<file path="src/rtl/datapath_issue_ctrl.sv">
`default_nettype none
// ============================================================================
// Module  : datapath_issue_ctrl
// Brief   : Program-store issue engine for the 4-stage datapath; decodes one
//           word per clock and inserts bubbles on read-after-write hazards.
// Rev     : 1.0  initial release
// ============================================================================
module datapath_issue_ctrl #(
    parameter int PROG_DEPTH = 16,
    parameter int HAZ_WIN    = 3
) (
    input  logic                          main_clk,
    input  logic                          main_rst,
    input  logic                          prog_we,
    input  logic [$clog2(PROG_DEPTH)-1:0] prog_addr,
    input  logic [31:0]                   prog_data,
    input  logic                          start,
    output logic [4:0]                    rs1_addr,
    output logic [4:0]                    rs2_addr,
    output logic [4:0]                    rd_addr_wb,
    output logic                          reg_write_en_wb,
    output logic [3:0]                    alu_sel,
    output logic [7:0]                    mem_access_addr,
    output logic                          mem_write_en,
    output logic                          mem_read_en,
    output logic [15:0]                   mem_write_data,
    output logic                          wb_data_sel,
    output logic                          busy,
    output logic                          done,
    output logic [$clog2(PROG_DEPTH)-1:0] pc,
    output logic [15:0]                   stall_count
);

    localparam int c_AW = $clog2(PROG_DEPTH);
    localparam int c_DW = $clog2(HAZ_WIN + 1);
    localparam logic [c_DW-1:0] c_DRAIN_LAST = c_DW'(HAZ_WIN - 1);
    localparam logic [c_AW-1:0] c_PC_LAST    = c_AW'(PROG_DEPTH - 1);
    localparam logic [3:0] c_OP_ALU   = 4'h1;
    localparam logic [3:0] c_OP_LOAD  = 4'h2;
    localparam logic [3:0] c_OP_STORE = 4'h3;
    localparam logic [3:0] c_OP_HALT  = 4'hF;

    typedef enum logic [2:0] {
        S_IDLE  = 3'd0,
        S_RUN   = 3'd1,
        S_STALL = 3'd2,
        S_DRAIN = 3'd3,
        S_DONE  = 3'd4
    } state_t;

    typedef struct packed {
        logic [4:0]  rs1;
        logic [4:0]  rs2;
        logic [4:0]  rd;
        logic        we;
        logic [3:0]  alu;
        logic [7:0]  maddr;
        logic        mwe;
        logic        mre;
        logic [15:0] mwd;
        logic        wbsel;
    } ctl_t;

    logic [31:0]               r_mem [PROG_DEPTH];
    state_t                    r_state, w_state_nxt;
    logic [c_AW-1:0]           r_pc, w_pc_nxt;
    logic [15:0]               r_stall_count, w_stall_nxt;
    logic [c_DW-1:0]           r_drain_cnt, w_drain_nxt;
    ctl_t                      r_ctl, w_ctl_nxt;
    logic [HAZ_WIN-1:0]        r_trk_vld;
    logic [HAZ_WIN-1:0][4:0]   r_trk_rd;
    logic                      w_shift_vld;
    logic [4:0]                w_shift_rd;
    logic                      w_hazard;
    logic [31:0]               w_word;
    logic [3:0]                w_op;

    assign w_word = r_mem[r_pc];
    assign w_op   = w_word[31:28];

    // Program store has no reset; writes are only accepted while idle.
    always_ff @(posedge main_clk) begin
        if (r_state == S_IDLE && prog_we && !main_rst)
            r_mem[prog_addr] <= prog_data;
    end

    always_comb begin
        w_hazard = 1'b0;
        for (int i = 0; i < HAZ_WIN; i++) begin
            if (r_trk_vld[i] && (r_trk_rd[i] == w_word[22:18] || r_trk_rd[i] == w_word[17:13]))
                w_hazard = 1'b1;
        end
        if (w_op != c_OP_ALU)
            w_hazard = 1'b0;
    end

    always_comb begin
        w_state_nxt = r_state;
        w_pc_nxt    = r_pc;
        w_stall_nxt = r_stall_count;
        w_drain_nxt = r_drain_cnt;
        w_ctl_nxt   = '0;
        w_shift_vld = 1'b0;
        w_shift_rd  = 5'd0;
        case (r_state)
            S_IDLE, S_DONE: begin
                if (start) begin
                    w_state_nxt = S_RUN;
                    w_pc_nxt    = '0;
                    w_stall_nxt = 16'd0;
                end
            end
            S_RUN, S_STALL: begin
                if (w_op == c_OP_HALT) begin
                    w_state_nxt = S_DRAIN;
                    w_drain_nxt = '0;
                end else if (w_hazard) begin
                    w_state_nxt = S_STALL;
                    if (r_stall_count != 16'hFFFF)
                        w_stall_nxt = r_stall_count + 16'd1;
                end else begin
                    case (w_op)
                        c_OP_ALU: begin
                            w_ctl_nxt.rs1 = w_word[22:18];
                            w_ctl_nxt.rs2 = w_word[17:13];
                            w_ctl_nxt.rd  = w_word[27:23];
                            w_ctl_nxt.we  = 1'b1;
                            w_ctl_nxt.alu = w_word[3:0];
                            w_shift_vld   = 1'b1;
                            w_shift_rd    = w_word[27:23];
                        end
                        c_OP_LOAD: begin
                            w_ctl_nxt.rd    = w_word[27:23];
                            w_ctl_nxt.maddr = w_word[7:0];
                            w_ctl_nxt.mre   = 1'b1;
                            w_ctl_nxt.we    = 1'b1;
                            w_ctl_nxt.wbsel = 1'b1;
                            w_shift_vld     = 1'b1;
                            w_shift_rd      = w_word[27:23];
                        end
                        c_OP_STORE: begin
                            w_ctl_nxt.maddr = w_word[23:16];
                            w_ctl_nxt.mwd   = w_word[15:0];
                            w_ctl_nxt.mwe   = 1'b1;
                        end
                        default: ;
                    endcase
                    // Running off the end of the store behaves like an implicit HALT.
                    if (r_pc == c_PC_LAST) begin
                        w_pc_nxt    = '0;
                        w_state_nxt = S_DRAIN;
                        w_drain_nxt = '0;
                    end else begin
                        w_pc_nxt    = r_pc + c_AW'(1);
                        w_state_nxt = S_RUN;
                    end
                end
            end
            S_DRAIN: begin
                if (r_drain_cnt == c_DRAIN_LAST)
                    w_state_nxt = S_DONE;
                else
                    w_drain_nxt = r_drain_cnt + c_DW'(1);
            end
            default: w_state_nxt = S_IDLE;
        endcase
    end

    always_ff @(posedge main_clk) begin
        if (main_rst) begin
            r_state       <= S_IDLE;
            r_pc          <= '0;
            r_stall_count <= 16'd0;
            r_drain_cnt   <= '0;
            r_ctl         <= '0;
            r_trk_vld     <= '0;
            r_trk_rd      <= '0;
        end else begin
            r_state       <= w_state_nxt;
            r_pc          <= w_pc_nxt;
            r_stall_count <= w_stall_nxt;
            r_drain_cnt   <= w_drain_nxt;
            r_ctl         <= w_ctl_nxt;
            r_trk_vld[0]  <= w_shift_vld;
            r_trk_rd[0]   <= w_shift_rd;
            for (int i = 1; i < HAZ_WIN; i++) begin
                r_trk_vld[i] <= r_trk_vld[i-1];
                r_trk_rd[i]  <= r_trk_rd[i-1];
            end
        end
    end

    assign rs1_addr        = r_ctl.rs1;
    assign rs2_addr        = r_ctl.rs2;
    assign rd_addr_wb      = r_ctl.rd;
    assign reg_write_en_wb = r_ctl.we;
    assign alu_sel         = r_ctl.alu;
    assign mem_access_addr = r_ctl.maddr;
    assign mem_write_en    = r_ctl.mwe;
    assign mem_read_en     = r_ctl.mre;
    assign mem_write_data  = r_ctl.mwd;
    assign wb_data_sel     = r_ctl.wbsel;
    assign busy            = (r_state == S_RUN) || (r_state == S_STALL) || (r_state == S_DRAIN);
    assign done            = (r_state == S_DONE);
    assign pc              = r_pc;
    assign stall_count     = r_stall_count;

endmodule
`default_nettype wire

</file>
<file path="config.mk">
export PLATFORM = asap7
export DESIGN_NAME = datapath_issue_ctrl
export DESIGN_NICKNAME = d
export VERILOG_FILES = /design/src/rtl/datapath_issue_ctrl.sv
export SDC_FILE = /design/constraint.sdc
export NUM_CORES = 1
export LEC_CHECK = 0
export BUFFER_PORTS_ARGS = -buffer_cell BUFx2_ASAP7_75t_R
export CAP_MARGIN = 20
export CORE_ASPECT_RATIO = 0.75
export CORE_UTILIZATION = 60
export CORNER = BC
export DETAILED_ROUTE_END_ITERATION = 12
export GPL_TIMING_DRIVEN = 0
export PLACE_DENSITY_LB_ADDON = 0.15
export SYNTH_ARGS = -nofsm -noshare
export SYNTH_HDL_FRONTEND = slang
export SYNTH_SLANG_ARGS = --single-unit
</file>
<file path="constraint.sdc">
# times in ps, capacitances in fF
create_clock -name main_clk -period 460 [get_ports main_clk]
set_clock_uncertainty 15 [all_clocks]
set_input_delay 69 -clock main_clk [delete_from_list [all_inputs] [get_ports main_clk]]
set_output_delay 69 -clock main_clk [all_outputs]
set_load 1 [all_outputs]
</file>
After elaboration in Yosys (flattened, before gate mapping):

Memories as Yosys holds them, arrays and structs flattened. A register that Yosys moved wholly into a read port is not among the register bits.
Index checks and enable logic that the tools add are counted.

* add/sub/neg operators: 3
* equality and inequality tests: 27
* muxes and demuxes: 34
* bitwise operators: 4
* reductions and logical operators: 25

Operator list (count)
* $mux 16: 4
* $pmux 16 s2: 1
* $eq 5x5->1: 6
* $mux 4: 6
* $add 16x1->16 const B: 1
* $ne 16x16->1 const B: 1
* $pmux 8 s2: 1
* $reduce_or 5->1: 3
* $mux 2: 7
* $ne 2x2->1 const B: 7
* $mux 1: 10
* $pmux 3 s3: 1
* $eq 4x2->1 const B: 2
* $eq 4x4->1 const B: 2
* $pmux 4 s2: 1
* $reduce_and 4->1: 2
* $eq 3x2->1 const B: 2
* $mux 3: 2
* $ne 3x3->1 const B: 2
* $reduce_or 2->1: 3
* $logic_and 1x1->1: 5
* $logic_or 1x1->1: 5
* $reduce_and 5->1: 1
* $add 4x1->4 const B: 1
* 13 further kinds: 17

* register bits: 84
* memory bits (writable): 512
* logic and storage cells: 111
* memories kept: 1

Memories
* r_mem: depth 16, bits a word 32, read ports 1, clocked after Yosys merged registers in 1, wr ports 1, line 64 `logic [31:0] r_mem [PROG_DEPTH];`

Logic depth before layout (Yosys ltp):

Gate-level depths: netlist of run 1.

* depth in word-level cells: 12
* mapped depth: 15

Least setup slack after synthesis of run 1:

Ideal clock, no wire load.

* kind: register to register
* from: register (tool-made name)
* to: register r_ctl, in the netlist mem_write_data[14]
* library setup time: 15.0 ps
* data arrival time: 338.9 ps
* required time: 430.0 ps
* slack: 91.1 ps
* stages on the path, launching flop included: 15
* buffers on the path: 3
* period minus slack after synthesis: 368.9 ps
* cells stage by stage: DFFHQNx1 -> INVx1 -> BUFx2 -> BUFx2 -> NAND2x1 -> OA33x2 -> NAND2x2 -> XNOR2x2 -> AND5x1 -> AOI22x1 -> OR2x2 -> AO31x2 -> AND5x2 -> BUFx6f -> OA21x2

RTL lines
* end signal, assigned: line 183 `r_ctl <= w_ctl_nxt;`
* end, declared: line 69 `ctl_t r_ctl, w_ctl_nxt;`

==> flow_summary.json, run 1 <==
{
  "slew_headroom_pct": 70.7,
  "hold_path_depth": 4,
  "fin_setup_tns_ps": 0,
  "outcome": "finished, final reports clean",
  "synth_async_sr_flop_share_pct": 0,
  "synth.yosys.seq_area_share_pct": 43.3,
  "seqCellArea_sq_um": 175,
  "ys_types": 39,
  "post_synth.cell_area_avg_sq_um": 0.125,
  "critPathRequiredTime_ps": 514,
  "first_global_vias": 26400,
  "antenna_cells": 0,
  "combPwrFrac_pct": 38.6,
  "arrival_ps": 503,
  "fmax_mhz": 2220,
  "crit_path_cell_trace": "BUFx4f > INVx1 > AND2x2 > BUFx3 > AOI22x1 > AND3x1 > NOR2x1 > XOR2x2 > OR4x1 > AO21x1 > AO31x2 > AND5x2 > BUFx6f > OA21x2",
  "ir_drop_uv": 8870,
  "drv_cap": 0,
  "cts-buffers-inserted": 29,
  "io_buffers": 107,
  "yosysTopAreaCell": "DFFHQNx1",
  "cp_top_family": "simple AND/OR/NAND/NOR gates",
  "post-route-period-util_pct": 97.7,
  "dieArea_sq_um": 780,
  "dp_hpwl_microns": 8030,
  "syn-num-nets": 3267,
  "via_per_inst": 8.49,
  "final-setup-viol-count": 0,
  "p_per_area_mw_per_mm2": 21500,
  "core_area_sq_um": 661,
  "leakagePower_nw": 276,
  "ys_top_cells_by_area": "DFFHQNx1 (43%), AO21x1 (13%), NOR2x1 (12%)",
  "swShare_pct": 32.1,
  "drive_above_1_share_pct": 25.3,
  "hp-class": "primary input to register",
  "cpPeakStageDelay_ps": 44,
  "maxSlewViolCount": 0,
  "grt_max_degree": 30,
  "postSynthCellCount": 3227,
  "num-fill-cells": 3415,
  "syn-cell-area_sq_um": 403,
  "gp_congestion": 0.621,
  "seqPwrFrac_pct": 45.2,
  "cp-end-kind": "register",
  "synth_top_area_share_pct": 43.3,
  "p_sw_w": 0.00299,
  "rsz0062_at_grt": "no",
  "ys_ff_latch": 599,
  "layout_min_cycle_time_ps": 450,
  "path_buf_inv": 4,
  "crit_path_start_kind": "register",
  "cts_tree": "done",
  "cts_root_buffer": "BUFx8",
  "crit_slowest_cell": "AND5x2",
  "reg2reg_to": "mem_write_data[11]",
  "total_power_w": 0.00933,
  "cts_htree_levels": 1,
  "clock_latency_ps": 82,
  "regToRegSetupSlack_ps": 10,
  "pin_count": 109,
  "ys.flop_type": "DFFHQNx1",
  "grt_usage_pct": 16.7,
  "drtIter0Drc": 729,
  "p_clk_share_pct": 16.1,
  "firstDrtPassIters": 4,
  "route.detailed.drc": 0,
  "rows": 82,
  "clock_sinks": 599,
  "min_to": "stall_count[4]",
  "crit_fanout": 10,
  "multi_input_area_sq_um": 195,
  "syn_to_final_growth_pct": 7.63,
  "grt_pass1_wl_microns": 16000,
  "wl_per_cell_microns": 3.09,
  "worst_pin_slew_ps": 93.7,
  "nets": 3438,
  "finalWirelength_microns": 11200,
  "vias": 30800,
  "start_util_pct": 61.0,
  "cts_buffer_depth": 3,
  "dieHeight_microns": 24.4,
  "synth_most_common_cell": "DFFHQNx1",
  "p_int_w": 0.00634,
  "ys_warn_count": 1,
  "die_x_microns": 31.9,
  "min_from": "main_rst",
  "r2r_cells": 14,
  "path_clk_slew_ps": 17,
  "overflow": 0,
  "hold_violations": 0,
  "antenna_left": 0,
  "synthTopCellsByCount": "DFFHQNx1 (599), AO21x1 (590), NOR2x1 (570), INVx1 (288), BUFx2 (242)",
  "crit_type": "register to register"
}
## registers in the layout, summed over array words and instances (netlist names), 3 cells and up, named ones only
| signal | count |
|---|---|
| r_trk_rd | 15 |
| pc | 4 |
| alu_sel | 4 |
| r_state | 3 |
| rs1_addr | 5 |
| stall_count | 16 |
| mem_access_addr | 8 |
| r_trk_vld | 3 |
| rs2_addr | 5 |
| r_mem | 512 |
| mem_write_data | 16 |
## power by group through the flow
stage                     registers, W  clock network [W]  logic (W)
final                          0.00422            0.00150    0.00361
after floorplan                0.00423                  0    0.00315
after CTS                      0.00422            0.00149    0.00356
after global routing           0.00426            0.00155    0.00373
after detailed placement       0.00429                  0    0.00354
after global placement         0.00428                  0    0.00349
## stage by stage
stage / cells / setup WS, ps / instance area (sq um) / utilization [%] / hold WS (ps)
2_1_floorplan: 3227 / 91.1 / 403 / - / 21.0
3_3_place_gp: 3540 / 3.66 / 417 / 63.1 / 22.5
3_5_place_dp: 3540 / 5.28 / 417 / 63.1 / 22.5
4_1_cts: 3626 / 6.18 / 434 / 65.6 / 1.04
5_1_grt: 3626 / 1.66 / 434 / 65.6 / 0.975
6_report: 3626 / 10.4 / 434 / 65.6 / 4.44
## layer usage
metal	vias up	global-route usage, %	routed length (microns)
M1	11000	-	-
M2	16500	41.7	4030
M3	3031	31.1	4860
M4	251	6.89	2070
M5	17	2.09	222
M6	2	0	18
M7	-	0	0
## logic make-up after synthesis
group | synth area share [%]
simple gates | 24.7
xor+xnor | 0.640
flops | 43.3
compound gates | 23.1
buf+inv | 8.20
## worst min-delay path, stage by stage
cell and delay (ps):
BUFx2 14, OR3x1 12, INVx1 4, AO32x1 12
## what timing repair did
item | CTS | global route
hold buffers | 33 | 0
setup buffers | 0 | 0
hold endpoints to repair | 193 | 0
endpoints found under the setup margin | 0 | 9
gates resized for setup | 0 | 3
## how the worst max path moves through the flow
stage	startpoint	to	slack (ps)	depth (start not counted)
final	register	mem_write_data[11]	10	14
after global routing	register	mem_write_data[11]	2	14
after CTS	register	mem_write_data[11]	6	14
after detailed placement	register	mem_write_data[11]	5	14
after global placement	register	mem_write_data[12]	4	14
after floorplan	register	mem_write_data[14]	91	14
## cell usage in the layout (no fill, tap or decap), drive strengths merged, types with 3 or more instances in the layout
master,count
AND4,10
OA31,4
XNOR2,11
NAND3,8
AO21,591
OR4,13
NAND2,213
DFFHQN,599
AND3,71
NOR2,571
OR3,110
AO32,19
AO22,15
OAI21,13
OA33,8
BUF,450
AOI22,16
AND2,95
OA21,38
AOI21,8
AND5,9
INV,296
AO221,3
XOR2,5
OR2,15
OA211,215
CKINVDC,5
## final cells by class
type | instances | share of cell area [%]
Multi-Input combinational cell | 2070 | 45.0
Inverter | 288 | 2.91
Buffer | 270 | 4.72
Clock buffer | 40 | 2.76
Tap cell | 206 | 1.38
Clock inverter | 13 | 0.565
Sequential cell | 599 | 40.3
Timing Repair Buffer | 140 | 2.35
Power figures use the tool's default switching activity.
==> inputs of run 2 (changes only) <==
--- a/config.mk
+++ b/config.mk
@@ -11,7 +11,6 @@
 export CORE_UTILIZATION = 60
 export CORNER = BC
 export DETAILED_ROUTE_END_ITERATION = 12
-export GPL_TIMING_DRIVEN = 0
 export PLACE_DENSITY_LB_ADDON = 0.15
 export SYNTH_ARGS = -nofsm -noshare
 export SYNTH_HDL_FRONTEND = slang
==> run 2 against run 1 <==
  * Register-to-register slack gained 11 ps
  * Combinational power fell by 5%
  * Core utilization fell by 2.7 points
  * Global-route usage fell by 3.7 points
  * Clock power is 7% lower
  * Power down 3.1%
  * Final area shrank 4.2%
  * Final cell count is 6.7% lower
  * Non-clock buffer count is 244 lower
  * Sequential power about the same
  * Critical path type unchanged
  * Critical endpoint is now rs2_addr[1]
  * Largest cell class unchanged
==> flow_summary.json, run 2 (synthesis results as in run 1) <==
{
  "maxSlewViolCount": 0,
  "worst_pin_slew_ps": 210,
  "p_int_w": 0.00621,
  "grt_usage_pct": 13.0,
  "mostFrequentLayoutCell": "DFFHQNx1",
  "hold_path_depth": 2,
  "dieArea_sq_um": 780,
  "regToRegSetupSlack_ps": 22,
  "rsz0062_at_grt": "no",
  "largest_register": "r_mem",
  "endpoint": "rs2_addr[1]",
  "dieHeight_microns": 24.4,
  "p_sw_w": 0.00283,
  "arrival_ps": 492,
  "dp_cells": 3328,
  "finalWirelength_microns": 8690,
  "ir_drop_uv": 8720,
  "die_x_microns": 31.9,
  "route.detailed.drc": 0,
  "mostFrequentLayoutCells": "DFFHQNx1 (596), AO21x1 (590), NOR2x1 (570)",
  "post-route-period-util_pct": 95.3,
  "clock_latency_ps": 80,
  "p_clk_share_pct": 15.4,
  "clock_sinks": 599,
  "syn_to_final_growth_pct": 3.14,
  "hold_violations": 0,
  "start_util_pct": 61.0,
  "drtIter0Drc": 617,
  "total_power_w": 0.00904,
  "layout_setup_ws_ps": 21.8,
  "crit_path_start_kind": "register",
  "vias": 27300,
  "outcome": "finished, final reports clean",
  "final_cells": 3382,
  "top_layer_used": "M7",
  "wl_per_cell_microns": 2.57,
  "cts_root_buffer": "BUFx8",
  "pin_count": 109,
  "cts_setup_buffers": 0,
  "place_ws_ps": 37.0,
  "antenna_left": 0,
  "p_per_area_mw_per_mm2": 21700,
  "seqPwrFrac_pct": 46.6,
  "hp-class": "primary input to register",
  "r2r_cells": 13,
  "overflow": 0,
  "gp_congestion": 0.612,
  "nets": 3194,
  "fmax_mhz": 2280,
  "final-setup-viol-count": 0,
  "cp-end-kind": "register",
  "grt_max_degree": 89,
  "fin_setup_tns_ps": 0,
  "holdWs_ps": 4.58,
  "combPwrFrac_pct": 38.0,
  "routed-wl-m3_microns": 3940,
  "grt_pass1_wl_microns": 13100,
  "antenna_cells": 0,
  "layout_min_cycle_time_ps": 438,
  "slew_headroom_pct": 34.3,
  "critPathRequiredTime_ps": 514,
  "drv_cap": 0,
  "drive_above_1_share_pct": 19.7,
  "largest_reg_flops": 512,
  "reg2reg_to": "rs2_addr[1]",
  "crit_fanout": 62,
  "cts-buffers-inserted": 29,
  "path_clk_slew_ps": 16,
  "cts_buffer_depth": 3,
  "dp_hpwl_microns": 5550,
  "core_area_sq_um": 661,
  "cts_htree_levels": 1,
  "leakagePower_nw": 263,
  "crit_type": "register to register",
  "firstDrtPassIters": 4,
  "cts_tree": "done",
  "first_global_vias": 23900,
  "wl_m2_microns": 3510,
  "routed-wl-m4_microns": 1040,
  "swShare_pct": 31.3,
  "io_buffers": 108,
  "rows": 82,
  "via_per_inst": 8.08
}
-- run 2: cell count changes in the layout (fill, tap and decap cells not counted), sizes merged --
cell and change:
CKINVDC -4, INV +4, BUF -244
-- run 2: routing by layer --
layer  vias to the layer above  GRT usage [%]
M7                           -         0.0871
M6                           2              0
M5                           2           1.92
M4                         153           2.88
M3                        1771           25.0
M2                       14900           33.5
M1                       10500              -
-- run 2: power groups by stage --
stage	clock [W]	combinational [W]	sequential, W
after global routing	0.00145	0.00358	0.00426
after detailed placement	0	0.00339	0.00428
after global placement	0	0.00336	0.00427
after CTS	0.00140	0.00341	0.00421
after floorplan	0	0.00315	0.00423
final	0.00140	0.00343	0.00421
-- run 2: what timing repair did --
action	CTS	global route
hold buffers	1	0
setup endpoints to repair	0	0
gates resized for setup	0	0
endpoints found under the hold margin	1	0
-- run 2: layout make-up --
type | instances | area, sq um
clock buffer | 40 | 11.0
clock inverter | 13 | 1.39
fill | 3423 | 245
inverter | 288 | 12.6
multi-input combinational | 2070 | 195
sequential | 599 | 175
tap | 206 | 6.01
timing repair buffer | 166 | 14.6
-- run 2: worst max-delay path, stage by stage (launching register included) --
cell      delay [ps]
DFFHQNx3          55
BUFx6f            23
BUFx6f            32
OA211x2           41
OR3x1             23
NAND3x1           16
AO22x1            32
OA31x2            30
AND2x2            21
INVx1              7
OR5x1             37
BUFx3             26
INVx1             17
OA21x2            18
-- run 2: how the worst min path moves through the flow --
stage | startpoint | to | slack, ps
finish | prog_data[27] | r_mem[9][27] | 5
global route | prog_data[23] | r_mem[12][23] | 3
CTS | prog_data[11] | r_mem[2][11] | 1
detailed placement | r_trk_vld[0] | r_trk_vld[1] | 22
global placement | r_trk_vld[0] | r_trk_vld[1] | 22
floorplan | r_trk_vld[0] | r_trk_vld[1] | 21
-- run 2: per-stage QoR --
step / util [%] / instance area, sq um
after floorplan: - / 403
after global placement: 61.0 / 403
after detailed placement: 61.0 / 403
after CTS: 62.9 / 416
after global routing: 62.9 / 416
final: 62.9 / 416
==> inputs of run 3 (changes only) <==
--- a/config.mk
+++ b/config.mk
@@ -7,8 +7,10 @@
 export LEC_CHECK = 0
 export BUFFER_PORTS_ARGS = -buffer_cell BUFx2_ASAP7_75t_R
 export CAP_MARGIN = 20
+export CELL_PAD_IN_SITES_DETAIL_PLACEMENT = 0
+export CELL_PAD_IN_SITES_GLOBAL_PLACEMENT = 1
 export CORE_ASPECT_RATIO = 0.75
-export CORE_UTILIZATION = 60
+export CORE_UTILIZATION = 50
 export CORNER = BC
 export DETAILED_ROUTE_END_ITERATION = 12
 export PLACE_DENSITY_LB_ADDON = 0.15
==> run 3 against run 2 <==
  * Critical path depth fell by 1
  * Core utilization shrank 10 points
  * Non-clock buffer count grew 20
  * Sequential cell count unchanged
  * Maximum frequency down 1.9%
  * Power increased by 1.9%
  * Critical path type unchanged
  * Critical endpoint is now mem_write_data[8]
==> flow_summary.json, run 3 (synthesis results as in run 1) <==
{
  "largest_reg_flops": 512,
  "core_area_sq_um": 795,
  "num-fill-cells": 4042,
  "total_power_w": 0.00921,
  "cts_htree_levels": 1,
  "p_int_w": 0.00636,
  "grt_usage_pct": 11.8,
  "path_clk_slew_ps": 17,
  "via_per_inst": 8.07,
  "pin_count": 109,
  "drtIter0Drc": 759,
  "finalWirelength_microns": 9460,
  "cts_tree": "done",
  "overflow": 0,
  "nets": 3215,
  "critPathRequiredTime_ps": 513,
  "cts_root_buffer": "BUFx8",
  "endpoint": "mem_write_data[8]",
  "combPwrFrac_pct": 37.2,
  "mostFrequentLayoutCell": "DFFHQNx1",
  "worst_pin_slew_ps": 190,
  "crit_type": "register to register",
  "maxSlewViolCount": 0,
  "vias": 27600,
  "regToRegSetupSlack_ps": 13,
  "hold_violations": 0,
  "swShare_pct": 30.9,
  "drive_above_1_share_pct": 20.4,
  "crit_path_start_kind": "register",
  "outcome": "finished, final reports clean",
  "layout_setup_ws_ps": 13.4,
  "place_area_sq_um": 404,
  "seqCellArea_sq_um": 175,
  "reg2reg_to": "mem_write_data[8]",
  "p_per_area_mw_per_mm2": 22000,
  "grt_max_degree": 78,
  "grt_pass1_wl_microns": 13900,
  "rows": 90,
  "slew_headroom_pct": 40.5,
  "mostFrequentLayoutCells": "DFFHQNx1 (596), AO21x1 (590), NOR2x1 (570)",
  "layout_min_cycle_time_ps": 447,
  "fin_setup_tns_ps": 0,
  "leakagePower_nw": 265,
  "dieHeight_microns": 26.6,
  "route.detailed.drc": 0,
  "drv_cap": 0,
  "ir_drop_uv": 9390,
  "arrival_ps": 499,
  "fmax_mhz": 2240,
  "min_from": "prog_data[26]",
  "syn_to_final_growth_pct": 4.04,
  "final-setup-viol-count": 0,
  "dieArea_sq_um": 925,
  "clock_sinks": 599,
  "firstDrtPassIters": 4,
  "antenna_cells": 0,
  "hp-class": "primary input to register",
  "post_cts_resize_count": 0,
  "crit_fanout": 55,
  "first_global_vias": 23600,
  "clock_latency_ps": 83,
  "final_area_sq_um": 419,
  "antenna_left": 0,
  "start_util_pct": 50.7,
  "cp-end-kind": "register",
  "cts-buffers-inserted": 30,
  "largest_register": "r_mem",
  "gp_congestion": 0.595,
  "multi_input_area_sq_um": 195,
  "dp_hpwl_microns": 6050,
  "seqPwrFrac_pct": 45.9,
  "p_clk_share_pct": 16.9,
  "io_buffers": 108,
  "die_x_microns": 34.8,
  "post-route-period-util_pct": 97.1,
  "p_sw_w": 0.00285,
  "place_ws_ps": 29.9,
  "wl_per_cell_microns": 2.76,
  "rsz0062_at_grt": "no",
  "cts_buffer_depth": 3,
  "r2r_cells": 12
}
[run 3: changes by cell type in the layout (fill, tap and decap cells not counted), moves of 2 or more]
cell / before / now
BUFx3: 29 / 50
BUFx2: 110 / 120
BUFx6f: 28 / 18
INVx3: 9 / 3
BUFx24: 1 / 4
BUFx4f: 4 / 7
BUFx16f: 26 / 28
[run 3: worst max-delay path: stages (launching register included)]
cell	delay, ps
DFFHQNx3	61
BUFx6f	25
OR2x2	30
OA211x2	28
AOI21x1	9
AND3x1	28
NOR2x1	25
XOR2x2	31
OR4x1	18
AO21x1	19
AO31x2	28
AND5x2	56
OA21x2	24
[run 3: layer usage]
layer  vias up  wire length (microns)  GRT usage [%]
M6           0                      0              0
M7           -                      0              0
M1       10600                      -              -
M5           0                    226           1.86
M4         156                    887           2.51
M3        1613                   4140           22.0
M2       15300                   4200           31.5
[run 3: cell type report]
| class | count | area share (%) |
|---|---|---|
| Clock inverter | 6 | 0.184 |
| Clock buffer | 50 | 3.25 |
| Tap cell | 226 | 1.57 |
| Sequential cell | 599 | 41.7 |
| Timing Repair Buffer | 186 | 3.72 |
| Inverter | 288 | 3.01 |
| Multi-Input combinational cell | 2070 | 46.6 |
[run 3: repair_timing]
item	in CTS	in global routing
setup buffers	0	0
hold endpoints to repair	39	5
hold buffers	8	2
[run 3: worst min path at each step]
stage | to | slack, ps | cells after the start
after floorplan | r_trk_vld[1] | 21 | 1
after global routing | r_mem[15][28] | 0.4 | 2
after global placement | r_trk_vld[1] | 25 | 1
final | r_mem[2][26] | 4 | 2
after CTS | r_mem[13][18] | 0.02 | 2
after detailed placement | r_trk_vld[1] | 24 | 1
[run 3: through the flow]
| stage | utilization [%] | cells | hold slack, ps |
|---|---|---|---|
| 2_1_floorplan | - | 3227 | 21.0 |
| 3_3_place_gp | 50.8 | 3359 | 24.5 |
| 3_5_place_dp | 50.8 | 3359 | 24.3 |
| 4_1_cts | 52.7 | 3423 | 0.0178 |
| 5_1_grt | 52.7 | 3425 | 0.385 |
| 6_report | 52.7 | 3425 | 3.92 |
[run 3: power by group through the flow]
stage / clock network (W) / logic [W] / registers (W)
after floorplan: 0 / 0.00315 / 0.00423
after global placement: 0 / 0.00337 / 0.00430
after detailed placement: 0 / 0.00339 / 0.00430
after CTS: 0.00157 / 0.00341 / 0.00423
after global routing: 0.00162 / 0.00358 / 0.00427
final: 0.00156 / 0.00343 / 0.00423
